--- config.mk ---
export PLATFORM = ihp-sg13g2
export DESIGN_NAME = lpm_req_sched
export DESIGN_NICKNAME = d
export VERILOG_FILES = /design/src/rtl/lpm_sched_pkg.sv /design/src/rtl/lpm_req_fifo.sv /design/src/rtl/lpm_req_sched.sv
export SDC_FILE = /design/constraint.sdc
export NUM_CORES = 1
export LEC_CHECK = 0
export BUFFER_PORTS_ARGS = -buffer_cell sg13g2_buf_2
export CORE_ASPECT_RATIO = 1.4
export CORE_MARGIN = 17
export CORE_UTILIZATION = 40
export CTS_CLUSTER_SIZE = 4
export DETAILED_ROUTE_END_ITERATION = 12
export GPL_ROUTABILITY_DRIVEN = 0
export PLACE_DENSITY = 0.67
export RECOVER_POWER = 25
export SLEW_MARGIN = 30
export SYNTH_ARGS = -nofsm -noshare
export SYNTH_HDL_FRONTEND = slang
export SYNTH_SLANG_ARGS = --single-unit
export TNS_END_PERCENT = 10
--- constraint.sdc ---
create_clock -name CLK -period 1.99 [get_ports CLK]
set_clock_uncertainty 0.1 [all_clocks]
set_input_delay 0.4975 -clock CLK [delete_from_list [all_inputs] [get_ports CLK]]
set_output_delay 0.4975 -clock CLK [all_outputs]
set_load 0.02 [all_outputs]
--- src/rtl/lpm_sched_pkg.sv ---
// Shared types and default sizing for the Lpm request scheduler.
// Keys and write payloads are kept as packed types so queues can carry them as flat vectors.
package lpm_sched_pkg;

   typedef logic [31:0] lpm_key_t;

   typedef struct packed {
      logic [31:0] addr;
      logic [31:0] data;
   } lpm_write_t;

   localparam int DEF_ENTER_DEPTH     = 4;
   localparam int DEF_WRITE_DEPTH     = 2;
   localparam int DEF_MAX_WRITE_BURST = 3;

endpackage

--- src/rtl/lpm_req_fifo.sv ---
// Generic ENA/RDY queue with wrap-around pointers; an entry pushed at edge N is visible at the head in cycle N+1.
// Backpressure: enq__RDY is !full from registered occupancy only, so a same-cycle pop never frees a slot early.
module lpm_req_fifo #(
   parameter int WIDTH = 32,
   parameter int DEPTH = 4
)(
   input  logic             CLK,
   input  logic             nRST,
   input  logic             enq__ENA,
   input  logic [WIDTH-1:0] enq_data,
   output logic             enq__RDY,
   input  logic             deq__ENA,
   output logic [WIDTH-1:0] deq_data,
   output logic             deq__RDY
);

   localparam int AW = $clog2(DEPTH);
   localparam logic [AW:0] FULL_CNT = (AW+1)'(DEPTH);

   logic [WIDTH-1:0] mem [DEPTH];
   logic [AW-1:0]    wr_ptr;
   logic [AW-1:0]    rd_ptr;
   logic [AW:0]      count;
   logic             push;
   logic             pop;

   assign enq__RDY = (count != FULL_CNT);
   assign deq__RDY = (count != '0);
   assign deq_data = mem[rd_ptr];

   assign push = enq__ENA & enq__RDY;
   assign pop  = deq__ENA & deq__RDY;

   always_ff @(posedge CLK or negedge nRST) begin
      if (!nRST) begin
         wr_ptr <= '0;
         rd_ptr <= '0;
         count  <= '0;
      end else begin
         if (push) wr_ptr <= wr_ptr + AW'(1);
         if (pop)  rd_ptr <= rd_ptr + AW'(1);
         if (push && !pop)
            count <= count + (AW+1)'(1);
         else if (pop && !push)
            count <= count - (AW+1)'(1);
      end
   end

   // Storage needs no reset: the head is only observed while count is non-zero.
   always_ff @(posedge CLK) begin
      if (push) mem[wr_ptr] <= enq_data;
   end

endmodule

--- src/rtl/lpm_req_sched.sv ---
// Queues host lookups and table writes and issues at most one per cycle to Lpm; writes win, bounded by a burst guard.
// Latency: one cycle from host accept to earliest issue; issue waits on the matching Lpm RDY, head held until granted.
module lpm_req_sched
   import lpm_sched_pkg::*;
#(
   parameter int ENTER_DEPTH     = DEF_ENTER_DEPTH,
   parameter int WRITE_DEPTH     = DEF_WRITE_DEPTH,
   parameter int MAX_WRITE_BURST = DEF_MAX_WRITE_BURST
)(
   input  logic        CLK,
   input  logic        nRST,
   input  logic        in_enter__ENA,
   input  logic [31:0] in_enter_data,
   output logic        in_enter__RDY,
   input  logic        in_write__ENA,
   input  logic [31:0] in_write_addr,
   input  logic [31:0] in_write_data,
   output logic        in_write__RDY,
   output logic        enter__ENA,
   output logic [31:0] enter_x,
   input  logic        enter__RDY,
   output logic        write__ENA,
   output logic [31:0] write_addr,
   output logic [31:0] write_data,
   input  logic        write__RDY,
   output logic [31:0] issued_count
);

   localparam int BW = (MAX_WRITE_BURST < 1) ? 1 : $clog2(MAX_WRITE_BURST + 1);
   localparam logic [BW-1:0] BURST_MAX = BW'(MAX_WRITE_BURST);

   lpm_key_t   eq_dat;
   logic       eq_vld;
   lpm_write_t wq_in;
   lpm_write_t wq_dat;
   logic       wq_vld;
   logic       e_elig;
   logic       w_elig;
   logic       grant_e;
   logic       grant_w;
   logic [BW-1:0] burst_cnt;

   assign wq_in.addr = in_write_addr;
   assign wq_in.data = in_write_data;

   lpm_req_fifo #(.WIDTH($bits(lpm_key_t)), .DEPTH(ENTER_DEPTH)) u_enter_q (
      .CLK      (CLK),
      .nRST     (nRST),
      .enq__ENA (in_enter__ENA),
      .enq_data (in_enter_data),
      .enq__RDY (in_enter__RDY),
      .deq__ENA (grant_e),
      .deq_data (eq_dat),
      .deq__RDY (eq_vld)
   );

   lpm_req_fifo #(.WIDTH($bits(lpm_write_t)), .DEPTH(WRITE_DEPTH)) u_write_q (
      .CLK      (CLK),
      .nRST     (nRST),
      .enq__ENA (in_write__ENA),
      .enq_data (wq_in),
      .enq__RDY (in_write__RDY),
      .deq__ENA (grant_w),
      .deq_data (wq_dat),
      .deq__RDY (wq_vld)
   );

   assign e_elig = eq_vld & enter__RDY;
   assign w_elig = wq_vld & write__RDY;

   // A write only yields to a waiting lookup once the burst budget is spent.
   assign grant_w = w_elig & (!e_elig | (burst_cnt < BURST_MAX));
   assign grant_e = e_elig & !grant_w;

   assign enter__ENA = grant_e;
   assign enter_x    = grant_e ? eq_dat : '0;
   assign write__ENA = grant_w;
   assign write_addr = grant_w ? wq_dat.addr : '0;
   assign write_data = grant_w ? wq_dat.data : '0;

   always_ff @(posedge CLK or negedge nRST) begin
      if (!nRST) begin
         burst_cnt    <= '0;
         issued_count <= '0;
      end else begin
         if (grant_w && e_elig)
            burst_cnt <= (burst_cnt == BURST_MAX) ? burst_cnt : burst_cnt + BW'(1);
         else
            burst_cnt <= '0;
         if (grant_e || grant_w)
            issued_count <= issued_count + 32'd1;
      end
   end

endmodule

==> results of run 1 <==
## kinds of logic after synthesis
family | count (synthesis) | synth area share [%]
AO/OA/AOI/OAI | 76 | 2.84
XOR/XNOR | 44 | 2.56
buffers and inverters | 89 | 3.44
flip-flops | 301 | 59.1
multiplexers | 290 | 23.7
other | 1 | 0.0291
AND/OR/NAND/NOR | 238 | 8.34
## cells in the mapped netlist (all sizes together)
library cell / number / area share [%]
and2: 34 / 1.2
a21oi: 70 / 2.6
and3: 1 / 0.051
nand4: 5 / 0.22
nand2: 19 / 0.57
nor4: 9 / 0.48
o21ai: 5 / 0.18
nor2: 73 / 2.1
a21o: 1 / 0.051
or3: 1 / 0.051
buf: 75 / 3.1
xnor2: 26 / 1.5
nor2b: 65 / 2.4
inv: 14 / 0.31
nand3b: 2 / 0.10
nand3: 10 / 0.36
or4: 1 / 0.058
mux4: 32 / 4.9
or2: 2 / 0.073
nand2b: 3 / 0.11
dfrbpq: 301 / 59
tiehi: 1 / 0.029
and4: 2 / 0.12
nor3: 11 / 0.43
xor2: 18 / 1.0
mux2: 258 / 19
## routing by layer
layer / share of wire [%] / track usage [%]
Metal4: 0.73 / 0
Metal3: 43 / 12.1
Metal2: 56 / 19.8
Metal5: 0.017 / 0
## repair_timing
| item | CTS | global route |
|---|---|---|
| setup buffers | 31 | 8 |
| cloned | 0 | 0 |
| setup endpoints to repair | 95 | 110 |
| gates resized for setup | 28 | 94 |
| pin swaps | 4 | 23 |
## state kept, by name, summed over array words and instances (netlist names), 2 cells and up
register and flops:
u_write_q.count 2, u_enter_q.wr_ptr 2, burst_cnt 2, u_enter_q.count 3, issued_count 32, u_enter_q.rd_ptr 2, u_enter_q.mem 128, u_write_q.mem 128
## through the flow
step	total power [mW]	cells	setup TNS, ps	hold WS (ps)
after CTS	30.0	1703	-80.7	178
after global placement	20.0	1573	0	171
after floorplan	18.0	1294	0	162
after global routing	31.5	1702	-4700	188
final	30.3	1702	0	172
after detailed placement	20.2	1573	0	172
## final timing paths
check	to	slack (ps)	cells past startpoint
worst max-delay path	write_addr[20]	60	9
worst min-delay path	issued_count[31]$_DFFE_PN0P_	170	1
worst max register to register	issued_count[15]$_DFFE_PN0P_	220	14
worst min register to register	issued_count[31]$_DFFE_PN0P_	170	1
max in group asynchronous	u_enter_q.wr_ptr[0]$_DFFE_PN0P_	830	3
min in group asynchronous	issued_count[26]$_DFFE_PN0P_	410	1
## layout make-up
cell class              count  share of cell area (%)
clock buffers              97                    12.7
clock inverters             2                  0.0366
inverters                  14                   0.220
multi-input cells         648                    27.5
flip-flops and latches    301                    42.5
tie cells                 256                    5.35
repair buffers            384                    11.7
## power by group
part           internal (mW)  switching, mW
sequential              12.0          0.969
clock                   7.05           2.48
combinational           4.53           3.26
==> results by group, run 1 <==
Routing
  – First DRT Iteration DRCs: 302
  – Metal2 Wirelength: 26700 µm
  – Total Wirelength: 47400 µm
  – DR WL Metal3: just over 20000 µm
  – WL/cell: 27.8 µm
  – Final ANT Viol Nets: 0
  – WL Metal4: 344 µm
  – Drt via density: approximately 5.4
  – Vias: just over 9000
  – 1st-pass router iterations: 4
  – DRC: 0

Timing
  – Fin. Hold Viols: 0
  – Fin. max-slew vios: 0
  – Crit path time final: 1930 ps
  – Max-Slew Margin vs Limit: roughly 87%
  – Tcrit/Tclk final: about 97%
  – Final setup vio count: 0
  – Max-fanout violation count: 1
  – PnR worst setup slack: about 57 ps
  – Slew @ Worst Pin: around 330 ps
  – Unrepaired setup endpoints after global routing: true
  – Fmax: between 500 and 600 MHz

Die
  – Die X: between 200 and 250 µm
  – Tap cells: 0
  – Initial core utilization: between 40 and 50%
  – Core Region: 0.0613 mm²
  – Die Ht: roughly 330 µm
  – Die Footprint: 0.0807 mm²
  – FP Rows: 77
  – Top Ports: 234

Global routing
  – Global-route wire length before repair: approximately 73000 µm
  – Overflow after GRT: 0
  – Vias in the first global route: 10080
  – Largest net degree at the start of global routing: 17
  – All-Layer GR Usage: 7.75%
  – Initial antenna violation count: 0

Run
  – Max-cap viol count: 0

Hold path
  – Hold Path Origin: issued_count[31]$_DFFE_PN0P_
  – Hold WC Path Type: reg2reg

Critical path
  – Reg-to-Reg Start: u_write_q.count[1]$_DFFE_PN0P_
  – Worst path most repeated cell: buf_8
  – Crit path launch type: flop
  – Worst path max stage delay: approximately 180 ps
  – CP arrival: 1340 ps
  – WP data required: 1390 ps
  – CP Class: reg2out
  – Critical path buffer and inverter count: 5
  – CP Capture Type: output pin
  – Setup crit start: u_enter_q.count[1]$_DFFE_PN0P_
  – Crit-path max FO: 8
  – CP max-delay cell: dfrbpq_2
  – Crit-path leading delay family: buffers and inverters
  – Critical path, cell by cell: or3_1 > buf_1 > nand2_2 > o21ai_1 > buf_8 > buf_16 > buf_8 > nor2_1 > buf_2

Synth
  – Unique masters post-synth: 33
  – Syn Inst Count: 1039
  – FF+latch count, synth: about 300
  – Mapped Area: 0.0249 mm²
  – Synthesis Warnings: 1
  – Register area share after synthesis: 59.1%
  – Avg Inst Size Synth: between 20 and 25 µm²

Clocking
  – Hold-fix buffers, CTS: 0
  – Max clock buf depth: 3
  – CTS H-tree depth: 4
  – Root Buffer: buf_16
  – CTS tree: built
  – Insertion delay to the later sink of the worst-skew pair: slightly above 300 ps
  – Num Clock Sinks: 301
  – CTS buffer count: 93
  – Worst-path clk slew: 20 ps

Final layout
  – Share of cells above drive strength 1: 26.1%
  – # fillers: slightly above 3000
  – Final Cell Area: 0.0347 mm²
  – Layout Nets: 1800
  – Most common cell after layout, fill and taps aside: dfrbpq_1
  – Final Util: a little under three fifths
  – Most frequent cells in the layout: dfrbpq_1 (296), mux2_1 (258), tiehi (256)
  – Sequential standard cell area: 0.0148 mm²
  – Area growth syn-to-layout: 39.2%
  – Ant. Diodes: 0
  – Footprint of the multi-input gates: around 0.0095 mm²

Power and ir drop
  – Pwr per Cell Area: 874 mW/mm²
  – Leakage power: approximately 2000 nW
  – VDD IR-drop max: 16100 µV

Placement
  – IO Port Bufs: 233
  – DPL Wire Length: approximately 35000 µm
  – Setup WS pre-CTS: ~55 ps
  – Placed cell area: 0.0292 mm²

Run status
  – Outcome: finished with violations
  – Failing checks: max-fanout violations
Note: power is estimated with default switching activity, not from simulation.
==> inputs of run 2 (changes only) <==
==> constraint.sdc (replaced) <==
create_clock -name CLK -period 2 [get_ports CLK]
set_clock_uncertainty 0.1 [all_clocks]
set_input_delay 0.5 -clock CLK [delete_from_list [all_inputs] [get_ports CLK]]
set_output_delay 0.5 -clock CLK [all_outputs]
set_load 0.02 [all_outputs]
==> run 2 against run 1 <==
Against the previous run: the flow still finishes with violations (max-fanout violations); worst setup slack gained 57 ps; non-clock buffer count shrank 13; register-to-register slack lost 60 ps; cell count shrank 0.76%; via count shrank 0.41%; worst hold slack gained 6.9 ps; global-route usage shrank 0.062 points; sequential power is essentially flat; final area shrank 1.5%; power shrank 1.6%.
==> results by group, run 2 (synthesis gave the netlist of run 1 again) <==
Critical path
  – CP arrival: 1290 ps
  – Crit path launch type: flop
  – Slack of the worst reg-to-reg path: ~160 ps
  – CP max-delay cell: dfrbpq_2
  – Critical path buffer and inverter count: 4
  – WP data required: between 1000 and 1500 ps
  – Crit path capture: write_data[20]
  – Cells on worst reg2reg path: 17
  – Reg-to-Reg Start: u_enter_q.count[2]$_DFFE_PN0P_
  – CP Class: reg2out
  – Critical path, cell by cell: or3_1 > nand2_2 > o21ai_1 > buf_8 > buf_16 > buf_2 > nor2_1 > buf_2
  – Setup crit start: u_enter_q.count[2]$_DFFE_PN0P_
  – Worst r2r dst: issued_count[15]$_DFFE_PN0P_
  – CP Capture Type: output pin
  – Worst path max stage delay: ~170 ps
  – Critical path depth: 8
  – Crit-path leading delay family: buffers and inverters
  – Crit-path max FO: 7
  – Worst path most repeated cell: buf_2

Routing
  – First DRT Iteration DRCs: 257
  – Vias: around 9100
  – WL/cell: between 20 and 30 µm
  – 1st-pass router iterations: 4
  – Total Wirelength: 47000 µm
  – Drt via density: ~5.4
  – DRC: 0
  – Final ANT Viol Nets: 0

Run
  – Max-cap viol count: 0

Clocking
  – Root Buffer: buf_16
  – CTS tree: built
  – CTS buffer count: 93
  – Hold-fix buffers, CTS: 0
  – Max clock buf depth: 3
  – Insertion delay to the later sink of the worst-skew pair: 320 ps
  – CTS H-tree depth: 4
  – Num Clock Sinks: 301
  – Worst-path clk slew: approximately 20 ps

Placement
  – IO Port Bufs: 233
  – DPL Wire Length: about 35000 µm

Timing
  – Final setup vio count: 0
  – Tcrit/Tclk final: 94.3%
  – Max-fanout violation count: 1
  – Slew @ Worst Pin: 349 ps
  – Fin. Hold Viols: 0
  – Fin. max-slew vios: 0
  – Max-Slew Margin vs Limit: 86.1%
  – Worst hold slack: ~180 ps
  – Crit path time final: roughly 1900 ps
  – Unrepaired setup endpoints after global routing: true
  – Fmax: 530 MHz
  – Final setup TNS: 0 ps

Hold path
  – Hold WC Path Type: reg2reg
  – Cells on Worst Hold Path: 1

Final layout
  – Ant. Diodes: 0
  – Most common cell after layout, fill and taps aside: dfrbpq_1
  – Layout Nets: 1787
  – Area growth syn-to-layout: 37.1%
  – # fillers: 3103
  – Biggest regs: u_enter_q.mem (128), u_write_q.mem (128), issued_count (32)
  – Most frequent cells in the layout: dfrbpq_1 (294), buf_2 (260), mux2_1 (258)
  – Share of cells above drive strength 1: around 25%

Die
  – Die Ht: 329 µm
  – Top Ports: 234
  – Initial core utilization: 40.7%
  – Die X: 245 µm
  – Core Region: 0.0613 mm²
  – Tap cells: 0
  – Die Footprint: 0.0807 mm²
  – FP Rows: 77

Global routing
  – Global-route wire length before repair: 72300 µm
  – Largest net degree at the start of global routing: 17
  – Initial antenna violation count: 0
  – Vias in the first global route: approximately 10000
  – Overflow after GRT: 0
  – All-Layer GR Usage: 7.69%

Power and ir drop
  – Leakage power: 2000 nW
  – Pwr per Cell Area: just under 900 mW/mm²
  – VDD IR-drop max: 11100 µV

Run status
  – Failing checks: max-fanout violations
  – Outcome: finished with violations
[run 2: changes by cell type in the layout (fill, tap and decap cells not counted), sizes merged]
cell	previous run	this run
buf	481	468
[run 2: how the worst min path moves through the flow]
stage	start	endpoint	slack (ps)
floorplan	burst_cnt[0]$_DFF_PN0_	burst_cnt[0]$_DFF_PN0_	160
global placement	issued_count[31]$_DFFE_PN0P_	issued_count[31]$_DFFE_PN0P_	170
detailed placement	burst_cnt[0]$_DFF_PN0_	burst_cnt[0]$_DFF_PN0_	180
CTS	burst_cnt[0]$_DFF_PN0_	burst_cnt[0]$_DFF_PN0_	190
global route	issued_count[31]$_DFFE_PN0P_	issued_count[31]$_DFFE_PN0P_	190
finish	issued_count[28]$_DFFE_PN0P_	issued_count[28]$_DFFE_PN0P_	180
[run 2: stage by stage]
stage / total power [mW] / setup slack, ps / util, % / instances / instance area, µm²
floorplan: 17.9 / 149 / - / 1294 / 26800
global placement: 20.0 / 108 / 47.6 / 1568 / 29200
detailed placement: 20.1 / 68.3 / 47.6 / 1568 / 29200
CTS: 29.8 / 2.23 / 55.1 / 1685 / 33800
global route: 31.0 / -68.2 / 55.8 / 1689 / 34200
finish: 29.8 / 115 / 55.8 / 1689 / 34200
[run 2: metal layers]
| layer | routed length, µm | GRT usage (%) | vias to the layer above |
|---|---|---|---|
| Metal5 | 0 | 0 | - |
| Metal2 | 26300 | 19.4 | 4105 |
| Metal3 | 20400 | 12.1 | 42 |
| Metal1 | - | - | 4943 |
| Metal4 | 280 | 0.0815 | 0 |
[run 2: timing repair]
action,CTS,global route
pin swaps,5,21
resized for setup,11,49
setup buffers,18,6
setup endpoints to repair,87,111
[run 2: power by group]
group | switching, mW | internal, mW
Sequential | 0.977 | 12.0
Combinational | 3.13 | 4.28
Clock | 2.46 | 7.01
[run 2: cell type report]
| cell class | count | area (µm²) | share of cell area, % |
|---|---|---|---|
| tie cells | 256 | 1860 | 5.43 |
| clock inverters | 2 | 12.7 | 0.0371 |
| clock buffers | 97 | 4400 | 12.9 |
| multi-input cells | 648 | 9440 | 27.6 |
| inverters | 14 | 76.2 | 0.223 |
| flip-flops and latches | 301 | 14800 | 43.2 |
| repair buffers | 371 | 3650 | 10.7 |
